### config.mk
export PLATFORM = ihp-sg13g2
export DESIGN_NAME = mlp_train_sequencer
export DESIGN_NICKNAME = d
export VERILOG_FILES = /design/src/rtl/Common.sv /design/src/rtl/FixedPoint.sv /design/src/rtl/seq_loss_acc.sv /design/src/rtl/mlp_train_sequencer.sv
export SDC_FILE = /design/constraint.sdc
export NUM_CORES = 1
export LEC_CHECK = 0
export BUFFER_PORTS_ARGS = -buffer_cell sg13g2_buf_4
export CAP_MARGIN = 20
export CORE_MARGIN = 25
export CORE_UTILIZATION = 47
export CTS_BUF_LIST = sg13g2_buf_4 sg13g2_buf_8 sg13g2_buf_16
export DETAILED_ROUTE_END_ITERATION = 8
export GPL_TIMING_DRIVEN = 0
export PLACE_DENSITY = 0.8
export SYNTH_ARGS = -nofsm -noshare
export SYNTH_HDL_FRONTEND = slang
export SYNTH_SLANG_ARGS = --single-unit
### constraint.sdc
create_clock -name clk -period 1.3 [get_ports clk]
set_clock_uncertainty 0.05 [all_clocks]
set_input_delay 0.13 -clock clk [delete_from_list [all_inputs] [get_ports clk]]
set_output_delay 0.13 -clock clk [all_outputs]
set_load 0.01 [all_outputs]
### src/rtl/Common.sv
// Types shared across the MLP training blocks.
package Common;

    typedef enum logic [2:0] {
        IDLE   = 3'd0,
        LOAD   = 3'd1,
        SETTLE = 3'd2,
        UPDATE = 3'd3,
        DONE   = 3'd4
    } train_seq_state_t;

endpackage

### src/rtl/FixedPoint.sv
// Signed Q8.8 fixed-point type and saturating helpers shared by the training datapath.
package FixedPoint;

    localparam int SFP_W    = 16;
    localparam int SFP_FRAC = 8;

    typedef logic signed [SFP_W-1:0] sfp;

    localparam sfp SFP_MAX = {1'b0, {(SFP_W-1){1'b1}}};
    localparam sfp SFP_MIN = {1'b1, {(SFP_W-1){1'b0}}};

    function automatic sfp sfp_add(input sfp a, input sfp b);
        logic signed [SFP_W:0] s;
        s = {a[SFP_W-1], a} + {b[SFP_W-1], b};
        // A sign mismatch between the two top bits means the sum left the Q8.8 range
        if (s[SFP_W] != s[SFP_W-1])
            return s[SFP_W] ? SFP_MIN : SFP_MAX;
        return s[SFP_W-1:0];
    endfunction

    function automatic sfp sfp_abs(input sfp a);
        if (a == SFP_MIN)
            return SFP_MAX;
        return a[SFP_W-1] ? -a : a;
    endfunction

endpackage

### src/rtl/seq_loss_acc.sv
// Purpose: sums |error| over the UPDATE cycles of one epoch and reports the total.
// Latency: report appears the cycle after the epoch's last update, loss_valid for 1 cycle.
// Backpressure: none; report is a strobe and epoch_loss holds until the next one.
module seq_loss_acc
    import FixedPoint::*;
(
    input  logic clk,
    input  logic rst,
    input  logic clr,
    input  logic acc_en,
    input  logic epoch_end,
    input  sfp   err_abs,
    output sfp   epoch_loss,
    output logic loss_valid
);

    sfp acc;

    always_ff @(posedge clk or posedge rst) begin
        if (rst) begin
            acc        <= '0;
            epoch_loss <= '0;
            loss_valid <= 1'b0;
        end else begin
            loss_valid <= 1'b0;
            if (clr) begin
                acc <= '0;
            end else if (acc_en) begin
                if (epoch_end) begin
                    epoch_loss <= sfp_add(acc, err_abs);
                    loss_valid <= 1'b1;
                    acc        <= '0;
                end else begin
                    acc <= sfp_add(acc, err_abs);
                end
            end
        end
    end

endmodule

### src/rtl/mlp_train_sequencer.sv
// Purpose: steps an MLP through LOAD/SETTLE/UPDATE per sample over all epochs; EPOCH_LOSS_EN adds loss reporting.
// Latency: SETTLE_CYCLES+2 cycles per sample, plus one DONE cycle at the end of the run.
// Backpressure: none; abort returns to IDLE on the next cycle from any busy state.
module mlp_train_sequencer
    import Common::*;
    import FixedPoint::*;
#(
    parameter int NUM_SAMPLES   = 4,
    parameter int NUM_EPOCHS    = 1000,
    parameter int SETTLE_CYCLES = 2
) (
    input  logic clk,
    input  logic rst,
    input  logic start,
    input  logic abort,
    input  sfp   lr_init,
    input  sfp   error,
    output logic [((NUM_SAMPLES > 1) ? $clog2(NUM_SAMPLES) : 1)-1:0] sample_addr,
    output logic training,
    output sfp   learning_rate,
    output logic [$clog2(NUM_EPOCHS+1)-1:0] epoch,
    output logic busy,
    output logic done,
    output logic loss_valid,
    output sfp   epoch_loss
);

    localparam int AW = (NUM_SAMPLES > 1) ? $clog2(NUM_SAMPLES) : 1;
    localparam int EW = $clog2(NUM_EPOCHS+1);
    localparam int SW = (SETTLE_CYCLES > 1) ? $clog2(SETTLE_CYCLES) : 1;

    localparam logic [AW-1:0] LAST_SAMPLE = AW'(NUM_SAMPLES-1);
    localparam logic [EW-1:0] LAST_EPOCH  = EW'(NUM_EPOCHS-1);
    localparam logic [SW-1:0] SETTLE_LOAD = SW'(SETTLE_CYCLES-1);

    train_seq_state_t state, state_nxt;
    logic [SW-1:0]    settle_cnt;
    logic             run_go;
    logic             last_sample;
    logic             last_epoch;

    assign run_go      = (state == IDLE) && start && !abort;
    assign last_sample = (sample_addr == LAST_SAMPLE);
    assign last_epoch  = (epoch == LAST_EPOCH);

    assign busy     = (state == LOAD) || (state == SETTLE) || (state == UPDATE);
    // Gating with abort keeps the aborting cycle from committing a weight update
    assign training = (state == UPDATE) && !abort;
    assign done     = (state == DONE) && !abort;

    always_comb begin
        state_nxt = state;
        case (state)
            IDLE:    if (run_go) state_nxt = LOAD;
            LOAD:    state_nxt = SETTLE;
            SETTLE:  if (settle_cnt == '0) state_nxt = UPDATE;
            UPDATE:  state_nxt = (last_sample && last_epoch) ? DONE : LOAD;
            DONE:    state_nxt = IDLE;
            default: state_nxt = IDLE;
        endcase
        if (state != IDLE && abort)
            state_nxt = IDLE;
    end

    always_ff @(posedge clk or posedge rst) begin
        if (rst) begin
            state         <= IDLE;
            settle_cnt    <= '0;
            sample_addr   <= '0;
            epoch         <= '0;
            learning_rate <= '0;
        end else begin
            state <= state_nxt;
            case (state)
                IDLE: begin
                    if (run_go) begin
                        sample_addr   <= '0;
                        epoch         <= '0;
                        learning_rate <= lr_init;
                    end
                end
                LOAD:   settle_cnt <= SETTLE_LOAD;
                SETTLE: if (settle_cnt != '0) settle_cnt <= settle_cnt - 1'b1;
                UPDATE: begin
                    if (!abort) begin
                        if (!last_sample) begin
                            sample_addr <= sample_addr + 1'b1;
                        end else if (!last_epoch) begin
                            sample_addr <= '0;
                            epoch       <= epoch + 1'b1;
                        end
                    end
                end
                default: ;
            endcase
        end
    end

`ifdef EPOCH_LOSS_EN
    seq_loss_acc u_loss_acc (
        .clk        (clk),
        .rst        (rst),
        .clr        (run_go),
        .acc_en     (training),
        .epoch_end  (last_sample),
        .err_abs    (sfp_abs(error)),
        .epoch_loss (epoch_loss),
        .loss_valid (loss_valid)
    );
`else
    logic unused_error;
    assign unused_error = ^error;
    assign epoch_loss   = '0;
    assign loss_valid   = 1'b0;
`endif

endmodule

[Word level (Yosys, flattened, before mapping)]
Index checks and enable logic that the tools add are counted.
Word-level totals
  register bits after elaboration: 32
  bits of input ports: 36
  output and inout port bits: 48
  logic and storage cells: 55
Operators by class
  $add $sub $neg: 3
  equal/unequal tests: 13
  multiplexer cells: 17
  reduce and logical (&&, ||, !) cells: 17
Operators with widths (count)
  10-bit two-way mux: 4
  10-bit case mux with 2 select lines: 1
  3-bit two-way mux: 4
  3-bit case mux with 4 select lines: 1
  10-bit by 1-bit adder with 10-bit output (second input constant): 1
  10-bit equality test (second input constant): 1
  2-bit two-way mux: 4
  2-bit != test (second input constant): 4
  3-bit by 2-bit equality test with 1-bit output (second input constant): 2
  1-bit logical AND: 6
  3-bit by 2-bit != test with 1-bit output (second input constant): 2
  5-bit AND reduction: 1
  2-bit case mux with 2 select lines: 1
  2-bit AND reduction: 2
  4-bit AND reduction: 1
  2-bit nonzero test: 2
  3-bit by 1-bit equality test with 1-bit output (second input constant): 1
  3-bit equality test (second input constant): 1
  3-bit zero test: 1
  3-bit != test (second input constant): 1
  3-bit nonzero test: 1
  2-bit by 1-bit adder with 2-bit output (second input constant): 1
  2-bit equality test (second input constant): 1
  1-bit logical OR: 2
  other kinds (4): 4

[Longest topological paths before layout]
Gate-level depths: netlist of run 1.
  depth after elaboration: 6
  mapped depth: 6
  gate-level depth less buffers: 5

[Worst setup path after synthesis of run 1]
Ideal clock, no wire load.
  path type: flip-flop to flip-flop
  from: register epoch[1]
  to: register epoch[8]
  setup time: 0.118 ns
  arrival time: 0.907 ns
  data required time: 1.132 ns
  path slack: 0.225 ns
  cell stages (with the launch flop): 6
  buffers on the path: 0
  period minus slack after synthesis: 1.075 ns
  path through: dfrbpq_1 and4_1 o21ai_1 nor3_2 nand4_1 mux2_1
Between the ends
  longest elaborated chain between the ends: 5
  elaborated cells between the ends (all ways): 8
  those cells by class: add/sub (1); eq/ne (2); mux (4); reduce/logical (1)
RTL lines
  from (decl): RTL line mlp_train_sequencer.sv:21  | output logic [$clog2(NUM_EPOCHS+1)-1:0] epoch,
  from (signal assigned): RTL line mlp_train_sequencer.sv:90  | epoch <= epoch + 1'b1;
  10-bit by 1-bit adder with 10-bit output: RTL line mlp_train_sequencer.sv:90
  10-bit two-way mux: RTL line mlp_train_sequencer.sv:88  | end else if (!last_epoch) begin
  10-bit two-way mux: RTL line mlp_train_sequencer.sv:86  | if (!last_sample) begin
  10-bit two-way mux: RTL line mlp_train_sequencer.sv:85  | if (!abort) begin
  10-bit case mux with 2 select lines: RTL line mlp_train_sequencer.sv:74  | case (state)
Several ways; a longest one is shown, not always the timed one. The select of a mux whose other input is x is not followed.
A chain may end at the register's enable or synchronous reset.

[Worst setup path after layout of run 1]
  from: register state[0]
  to: register epoch[8]
Between the ends
  longest elaborated chain between the ends: 5
  elaborated cells between the ends (all ways): 11
  those cells by class: eq/ne (5); mux (1); reduce/logical (5)
RTL lines
  from (decl): RTL line mlp_train_sequencer.sv:36  | train_seq_state_t state, state_nxt;
  from (signal assigned): RTL line mlp_train_sequencer.sv:73  | state <= state_nxt;
  3-bit zero test: RTL line mlp_train_sequencer.sv:42, mlp_train_sequencer.sv:74
  1-bit logical AND (2 in a row): RTL line mlp_train_sequencer.sv:42  | assign run_go = (state == IDLE) && start && !abort;
  2-bit != test (no source line)
  5-bit AND reduction (no source line)
Several ways; a longest one is shown, not always the timed one.

==> impl_metrics.tcl, run 1 <==
set metrics [dict create \
    cts-root-buf "buf_4" \
    grt_use_total_pct 5.67 \
    start_kind "flip-flop" \
    grt_max_degree 9 \
    routed_wl_mm 6.52 \
    synth_cell_types 27 \
    diodes 0 \
    p_leak_nw 149 \
    synth_area_sq_mm 0.00288 \
    min_delay_worst_endpoint "state[0]" \
    drcViolationCount 0 \
    syn-instance-count 157 \
    dieArea_sq_mm 0.0165 \
    coreArea_sq_mm 0.00588 \
    wl_metal4_microns 92 \
    wl_per_cell_microns 26.3 \
    nets 286 \
    critical_path_required_ns 1.35 \
    max_freq_mhz 811 \
    min_from "start" \
    start_util_pct 49.0 \
    worst_hold_path.num_cells 3 \
    max_slew_margin_pct 90.8 \
    setup_tns_ns 0 \
    dpl_cell_area_sq_mm 0.00379 \
    status "complete, no violations" \
    tritoncts "built" \
    post-place-ws_ns -0.0535 \
    clk_latency_ns 0.22 \
    fillers 272 \
    globalRoute.totalOverflow 0 \
    io_pins 84 \
    max-cap-violations 0 \
    synth-xor-area-share_pct 1.51 \
    critPathCaptureType "flip-flop" \
    routed-via-count 1331 \
    hold_viol 0 \
    period_needed_ns 1.23 \
    min_path_type "in -> reg" \
    via_per_inst 5.37 \
    drive_gt1_share_pct 29.0 \
    firstDrtPassIters 4 \
    hpwl_mm 5.26 \
    fin_ws_ns 0.0662 \
    multi_input_area_sq_mm 0.00112 \
    ir_drop_mv 3.31 \
    wl_metal2_mm 3.06 \
    ys_seq_elements 32 \
    fin_area_sq_mm 0.00399 \
    drv_fanout 0 \
    syn_avg_cell_area_sq_um 18.4 \
    die_x_microns 128 \
    synth-seq-area-share_pct 54.4 \
    grt_pass1_vias 1378 \
    crit_type "reg -> reg" \
    areaGrowthSynthToFinish_pct 38.5 \
    worstPathMaxFanout 8 \
    ys_warn_count 1 \
    grt_pass1_wl_mm 9.83 \
    io_buffers 50 \
    nWellTaps 0 \
    yosys.area_share.simple_pct 18.4 \
    timing.final.crit_share_pct 94.9 \
    synthMuxAreaShare_pct 12.6 \
    drt_iter0_markers 86 \
    arrival_ns 1.29 \
    worst_slew_pin_slew_ns 0.230 \
    fp.dieH_microns 128 \
    gp_congestion 0.580 \
    clockBufferDepth 2 \
    hold_ws_ns 0.0506 \
    rows 20 \
    cts.sinks 32 \
    cts_buffers 9 \
    pwr_density_cell_mw_per_mm2 678 \
    htree_num_levels 3 \
    seqCellArea_sq_mm 0.00157 \
    r2r_start "state[0]" \
    clk_pin_slew_worst_paths_ns 0.04 \
    ant_nets 0 \
    synth_comb_area_leader "simple AND/OR/NAND/NOR gates" \
    antenna_found_initial 0 \
    drv_slew 0 \
    reg2reg_slack_ns 0.07 \
    synth_compound_area_share_pct 6.36 \
    setup_violations 0 \
    rr_endpoint "epoch[8]" \
    r2r_cells 6 \
    route.metal3.wl_mm 3.37 \
]
[placed cells by master (no fill, tap or decap), types with 2 or more instances in the layout]
cell      synthesis  routed
and2_1            9       9
nand2_1           5       5
nor4_1            2       2
and3_1            3       3
inv_1             7       7
or3_1             2       2
buf_2             2       4
nand4_1           6       6
nor2_1           15      15
a21oi_1           7       7
a21oi_2           2       2
buf_4             0      61
xnor2_1           3       3
mux2_1           20      20
nor2_2            2       2
o21ai_1           7       7
tielo             1      17
nand3_1           6       6
buf_1            18      30
dfrbpq_1         32      31
[area by class of cell]
| cell class | count | area share, % |
|---|---|---|
| tie | 17 | 3.09 |
| inverter | 7 | 0.955 |
| buffer | 20 | 3.73 |
| timing repair buffer | 66 | 21.6 |
| multi-input combinational | 97 | 28.1 |
| clock buffer | 9 | 3.27 |
| sequential | 32 | 39.3 |
[metal layers]
layer   vias to the layer above  GRT usage (%)  part of all wire, %
Metal1                      719              -                    -
Metal2                      593           13.3                   47
Metal3                       19           9.76                   52
Metal4                        0              0                  1.4
Metal5                        -              0                    0
[worst max path at each step]
stage	from	endpoint	slack (ns)
after CTS	state[2]	learning_rate[7]	0.02
after global placement	rst	epoch[1]	0.1
after detailed placement	state[2]	epoch[8]	-0.05
final	state[0]	epoch[8]	0.07
after global routing	state[0]	epoch[8]	-0.01
after floorplan	epoch[1]	epoch[8]	0.23
[report_power, final]
part / total [mW] / switching (mW) / internal (mW)
Combinational: 0.558 / 0.221 / 0.337
Clock: 0.480 / 0.228 / 0.253
Sequential: 1.67 / 0.0839 / 1.58
Total: 2.70 / 0.533 / 2.17
[logic make-up (layout without fill, tap and decap cells)]
family	count (synthesis)	in the layout
compound gates	18	18
xor+xnor	3	3
buf+inv	27	102
flops	32	32
mux	20	20
other cells	1	17
simple gates	56	56
[per-stage QoR]
step	total power, mW	cells	utilization, %
final	2.70	248	67.9
after CTS	2.70	243	67.0
after global routing	2.82	248	67.9
after global placement	2.20	223	63.3
after detailed placement	2.22	232	64.4
after floorplan	1.90	173	-
[flip-flops by register name, summed over array words and instances (netlist names)]
register,flops
epoch,10
learning_rate,16
sample_addr,2
settle_cnt,1
state,3
[Yosys cell counts, drive strengths merged]
library cell  number  area share (%)
a21o               2            0.94
a21oi              9             3.2
and2               9             2.8
and3               3             1.3
and4               1            0.50
buf               20             5.2
dfrbpq            32              54
inv                7             1.3
mux2              20              13
nand2              5             1.3
nand2b             1            0.31
nand3              6             1.9
nand3b             1            0.44
nand4              6             2.3
nor2              17             4.5
nor3               1            0.57
nor4               2            0.76
o21ai              7             2.2
or2                1            0.31
or3                2            0.88
or4                1            0.50
tielo              1            0.25
xnor2              3             1.5
[timing repair]
action | 4_1_cts | 5_1_grt
cloned | 0 | 0
pin swaps | 1 | 2
gates resized for setup | 3 | 3
hold endpoints to repair | 0 | 0
setup buffers | 2 | 5
hold buffers | 0 | 0
endpoints found under the setup margin | 15 | 16
[worst max-delay path: stages, from the launching register on]
cell	delay [ns]
dfrbpq_1	0.26
nor2_2	0.12
buf_2	0.11
a21oi_2	0.07
nor3_2	0.18
nand4_1	0.16
mux2_1	0.16
Note: power is estimated with default switching activity, not from simulation.
==> run 2: changes to the inputs <==
Settings changed: ABC_AREA from default to 1, CORE_UTILIZATION 47 to 48, PLACE_DENSITY 0.8 to 0.81.
==> run 2 against run 1 <==
Against the previous run: via count grew 6.7%; setup slack gained 0.0016 ns; flip-flop and latch count is the same; sequential share of layout area shrank 1.7 points; synthesized area grew 3.1%; combinational power grew 81%; sequential power grew 14%; non-clock buffer count grew 6; register-to-register slack is essentially flat; synthesized cell count grew 17%; die area grew 0.57%; critical path type unchanged; critical endpoint is now learning_rate[6]; highest routed layer unchanged.
==> impl_metrics.tcl, run 2 <==
set metrics [dict create \
    min_delay_worst_endpoint "learning_rate[13]" \
    cts-root-buf "buf_4" \
    fp.dieH_microns 129 \
    die_x_microns 129 \
    synth_cell_types 22 \
    routed_wl_mm 6.52 \
    yosysMostFrequentCell "nand2_1" \
    clk_pin_slew_worst_paths_ns 0.04 \
    syn-instance-count 184 \
    critical_path_required_ns 1.35 \
    coreArea_sq_mm 0.00588 \
    pwr_density_cell_mw_per_mm2 811 \
    grt_pass1_vias 1500 \
    largest_reg_flops 16 \
    ir_drop_mv 5.82 \
    layout_common_cells "59 x buf_4, 36 x buf_1, 35 x nand2_1, 28 x dfrbpq_1" \
    min_path_type "in -> reg" \
    rr_endpoint "learning_rate[6]" \
    areaGrowthSynthToFinish_pct 41.0 \
    globalRoute.totalOverflow 0 \
    arrival_ns 1.28 \
    io_buffers 50 \
    max-cap-violations 0 \
    fin_ws_ns 0.0678 \
    tritoncts "built" \
    ys_warn_count 1 \
    synth_ff_type "dfrbpq_1" \
    p_leak_nw 139 \
    diodes 0 \
    timing.final.crit_share_pct 94.8 \
    fin_util_pct 71.2 \
    stdcell_count 282 \
    dieArea_sq_mm 0.0166 \
    grt_use_total_pct 5.52 \
    finalPower_mw 3.40 \
    slowest_delay_ns 0.20 \
    cts.sinks 32 \
    drt_iter0_markers 75 \
    synth_top_area_share_pct 52.8 \
    drv_fanout 0 \
    drive_gt1_share_pct 29.1 \
    max_freq_mhz 812 \
    antenna_found_initial 0 \
    grt_pass1_wl_mm 9.60 \
    cp_common_cell "buf_1" \
    drv_slew 0 \
    worstPathMaxFanout 8 \
    mostFrequentLayoutCell "buf_4" \
    reg2reg_slack_ns 0.07 \
    synth_area_sq_mm 0.00297 \
    crit_type "reg -> reg" \
    worst_hold_path.num_cells 2 \
    io_pins 84 \
    hold_viol 0 \
    largestRegisters "learning_rate: 16 flops, epoch: 10 flops, state: 3 flops" \
    nets 320 \
    setup_violations 0 \
    clk_latency_ns 0.22 \
    routed-via-count 1420 \
    via_per_inst 5.04 \
    grt_max_degree 9 \
    drcViolationCount 0 \
    min_from "lr_init[13]" \
    period_needed_ns 1.23 \
    clockBufferDepth 2 \
    dp.cells 259 \
    synth_common_cells "37 x nand2_1, 32 x dfrbpq_1, 18 x buf_1, 17 x inv_1, 16 x mux2_1" \
    r2r_cells 7 \
    synth-seq-area-share_pct 52.8 \
    regMostFlops "learning_rate" \
    max_slew_margin_pct 90.2 \
    synth.area.top_cells "dfrbpq_1 53%, mux2_1 9.8%, nand2_1 9.0%, buf_1 4.4%, nand3_1 4.3%" \
    hpwl_mm 5.12 \
    nWellTaps 0 \
    ys_seq_elements 32 \
    htree_num_levels 3 \
    syn_avg_cell_area_sq_um 16.1 \
    status "complete, no violations" \
    start_util_pct 50.5 \
    slowest_stage "dfrbpq_2" \
    ant_nets 0 \
    firstDrtPassIters 4 \
    rows 20 \
    path_cells "buf_1 > nor3_2 > nand2_2 > buf_1 > buf_1 > buf_1 > mux2_1" \
    post-place-ws_ns -0.379 \
    hold_ws_ns 0.0510 \
    r2r_start "state[1]" \
    start_kind "flip-flop" \
    synth_top_area_cell "dfrbpq_1" \
    worst_slew_pin_slew_ns 0.245 \
    wl_per_cell_microns 23.1 \
    cts_buffers 9 \
    critPathCaptureType "flip-flop" \
    gp_congestion 0.546 \
]
-- run 2: critical path, delay by kind of cell, from the launching register on --
kind | cells | cell delay (ns)
multiplexers | 1 | 0.18
AND/OR/NAND/NOR | 2 | 0.21
buffers and inverters | 4 | 0.47
flip-flops | 1 | 0.20
-- run 2: per-stage QoR --
stage	area, sq um	setup TNS (ns)
floorplan	3090	0
global placement	3810	-0.381
detailed placement	3880	-2.71
CTS	4080	0
global route	4190	-0.0194
finish	4190	0
-- run 2: per-layer routing --
layer	vias up	GRT usage [%]	wire (microns)
Metal5	-	0	0
Metal4	0	0	98
Metal3	18	9.04	2950
Metal2	621	13.5	3470
Metal1	781	-	-
-- run 2: report_power, final --
group	total, mW	switching [mW]	internal (mW)
sequential	1.91	0.135	1.78
combinational	1.01	0.403	0.608
clock	0.472	0.220	0.252
total	3.40	0.758	2.64
-- run 2: how the worst max path moves through the flow --
| stage | start | endpoint | slack, ns | cells after the start |
|---|---|---|---|---|
| global route | state[0] | epoch[0] | -0.01 | 12 |
| detailed placement | state[1] | epoch[4] | -0.38 | 12 |
| CTS | state[0] | epoch[0] | 0.02 | 12 |
| finish | state[1] | learning_rate[6] | 0.07 | 7 |
| floorplan | state[1] | epoch[0] | 0.16 | 9 |
| global placement | state[1] | epoch[3] | -0.06 | 9 |
-- run 2: kinds of logic after synthesis --
| kind of cell | Yosys count | share of synthesized area, % |
|---|---|---|
| flops | 32 | 52.8 |
| xor+xnor | 1 | 0.489 |
| compound gates | 16 | 4.89 |
| simple gates | 80 | 22.9 |
| buf+inv | 38 | 8.92 |
| other cells | 1 | 0.244 |
| mux | 16 | 9.77 |
-- run 2: timing repair --
action                                  4_1_cts  5_1_grt
pin swaps                                     4        3
hold buffers                                  0        1
resized for setup                            10        6
endpoints found under the hold margin         0        1
endpoints found under the setup margin       11        7
setup buffers                                 4        9
-- run 2: final cells by class --
type | count | area (sq um)
buffer | 19 | 154
timing repair buffer | 73 | 953
inverter | 19 | 114
sequential | 32 | 1570
fill | 279 | 1690
tie | 17 | 123
clock buffer | 9 | 131
multi-input combinational | 113 | 1140
==> run 3: changes to the inputs <==
Settings changed: CORE_UTILIZATION 48 to 40, PLACE_DENSITY 0.81 to 0.69.
==> run 3 against run 2 <==
Against the previous run: via count is 2.0% lower; register-to-register slack hardly changed; sequential power hardly changed; hold slack worse by 0.033 ns; count of clock-buffer cells in the layout stayed put; routed wire length is 1.1% lower; fmax is 0.86% higher; flip-flop and latch count stayed put; setup slack better by 0.010 ns; sequential share of layout area is 0.13 points higher; cell area is 0.56% lower; power is 0.19% lower.
==> impl_metrics.tcl, run 3 (synthesis gave the netlist of run 2 again) <==
set metrics [dict create \
    grt_pass1_vias 1544 \
    die_x_microns 136 \
    worstPathMaxFanout 8 \
    clk_latency_ns 0.21 \
    cts-root-buf "buf_4" \
    globalRoute.totalOverflow 0 \
    clk_pin_slew_worst_paths_ns 0.04 \
    largest_reg_flops 16 \
    drv_slew 0 \
    diodes 0 \
    grt_max_degree 9 \
    r2r_start "state[0]" \
    cts_buffers 9 \
    reg2reg_slack_ns 0.08 \
    drcViolationCount 0 \
    layout_common_cells "59 x buf_4, 36 x buf_1, 36 x nand2_1, 30 x dfrbpq_1" \
    via_per_inst 4.95 \
    areaGrowthSynthToFinish_pct 40.2 \
    worst_slew_pin_slew_ns 0.247 \
    coreArea_sq_mm 0.00711 \
    rr_endpoint "epoch[4]" \
    firstDrtPassIters 3 \
    min_from "abort" \
    dieArea_sq_mm 0.0185 \
    crit_type "reg -> reg" \
    setup_tns_ns 0 \
    cts_hold_buf 0 \
    critical_path_required_ns 1.34 \
    pwr_density_cell_mw_per_mm2 814 \
    setup_violations 0 \
    arrival_ns 1.26 \
    mostFrequentLayoutCell "buf_4" \
    largestRegisters "learning_rate: 16 flops, epoch: 10 flops, state: 3 flops" \
    min_path_type "in -> reg" \
    ir_drop_mv 4.34 \
    grt_pass1_wl_mm 9.90 \
    r2r_cells 12 \
    gp_congestion 0.506 \
    max_slew_margin_pct 90.2 \
    hpwl_mm 5.34 \
    tritoncts "built" \
    start_util_pct 41.8 \
    finalPower_mw 3.39 \
    clockBufferDepth 2 \
    drt_iter0_markers 66 \
    wl_per_cell_microns 23.0 \
    regMostFlops "learning_rate" \
    grt_use_total_pct 5.01 \
    p_leak_nw 214 \
    hold_viol 0 \
    start_kind "flip-flop" \
    antenna_found_initial 0 \
    rows 22 \
    worst_hold_path.num_cells 2 \
    timing.final.crit_share_pct 94.0 \
    ant_nets 0 \
    min_delay_worst_endpoint "state[1]" \
    htree_num_levels 3 \
    drive_gt1_share_pct 28.1 \
    routed-via-count 1391 \
    period_needed_ns 1.22 \
    fp.dieH_microns 136 \
    max_freq_mhz 819 \
    drv_fanout 0 \
    critPathCaptureType "flip-flop" \
    max-cap-violations 0 \
    cts.sinks 32 \
    io_buffers 50 \
    io_pins 84 \
    status "complete, no violations" \
    nets 319 \
    routed_wl_mm 6.45 \
    nWellTaps 0 \
]
run 3: changes by cell type in the layout (fill, tap and decap cells not counted):
cell | before | now
dfrbpq_1 | 28 | 30
dfrbpq_2 | 4 | 2
dlygate4sd3_1 | 1 | 0
nand2_1 | 35 | 36
nand2_2 | 7 | 6
run 3: cell type report:
type                    instances  area [sq um]
tie cells                      17           123
inverters                      19           114
flip-flops and latches         32          1570
repair buffers                 72           936
clock buffers                   9           131
multi-input cells             113          1130
plain buffers                  19           154
fillers                       385          2940
run 3: where the power goes:
group / switching (mW) / internal, mW
Sequential: 0.132 / 1.78
Clock: 0.208 / 0.252
Combinational: 0.413 / 0.609
Total: 0.753 / 2.64
run 3: through the flow:
| stage | util (%) | cell area [sq um] | hold slack (ns) | setup WS [ns] | std cells |
|---|---|---|---|---|---|
| detailed placement | 54.6 | 3880 | 0.231 | -0.377 | 259 |
| global route | 58.6 | 4160 | 0.00748 | -0.00348 | 281 |
| finish | 58.6 | 4160 | 0.0184 | 0.0783 | 281 |
| CTS | 57.4 | 4080 | 0.00841 | 0.00243 | 272 |
| global placement | 53.7 | 3810 | 0.235 | -0.0482 | 250 |
| floorplan | - | 3090 | 0.136 | 0.157 | 200 |
run 3: layer usage:
layer / wire (microns) / track usage [%]
Metal5: 0 / 0
Metal4: 47 / 0
Metal3: 2940 / 8.24
Metal2: 3470 / 12.3
run 3: worst max path at each step:
stage	startpoint	slack [ns]	end
detailed placement	state[1]	-0.38	epoch[0]
CTS	state[0]	0.002	epoch[4]
global placement	state[0]	-0.05	epoch[0]
global route	state[0]	-0.003	epoch[3]
finish	state[0]	0.08	epoch[4]
floorplan	state[1]	0.16	epoch[0]
run 3: timing repair:
| action | CTS | global route |
|---|---|---|
| setup buffers | 4 | 9 |
| gates resized for setup | 10 | 4 |
| endpoints found under the hold margin | 0 | 0 |
| pin swaps | 4 | 3 |
| endpoints found under the setup margin | 11 | 5 |
run 3: worst max-delay path: stages (launching register included):
cell      delay, ns
dfrbpq_2       0.21
nand2_2        0.07
nor2_2         0.08
buf_8          0.10
nand2_2        0.05
nand2_2        0.06
nand2_2        0.05
nor2_2         0.07
buf_8          0.10
inv_4          0.03
buf_8          0.07
buf_8          0.08
o21ai_1        0.07
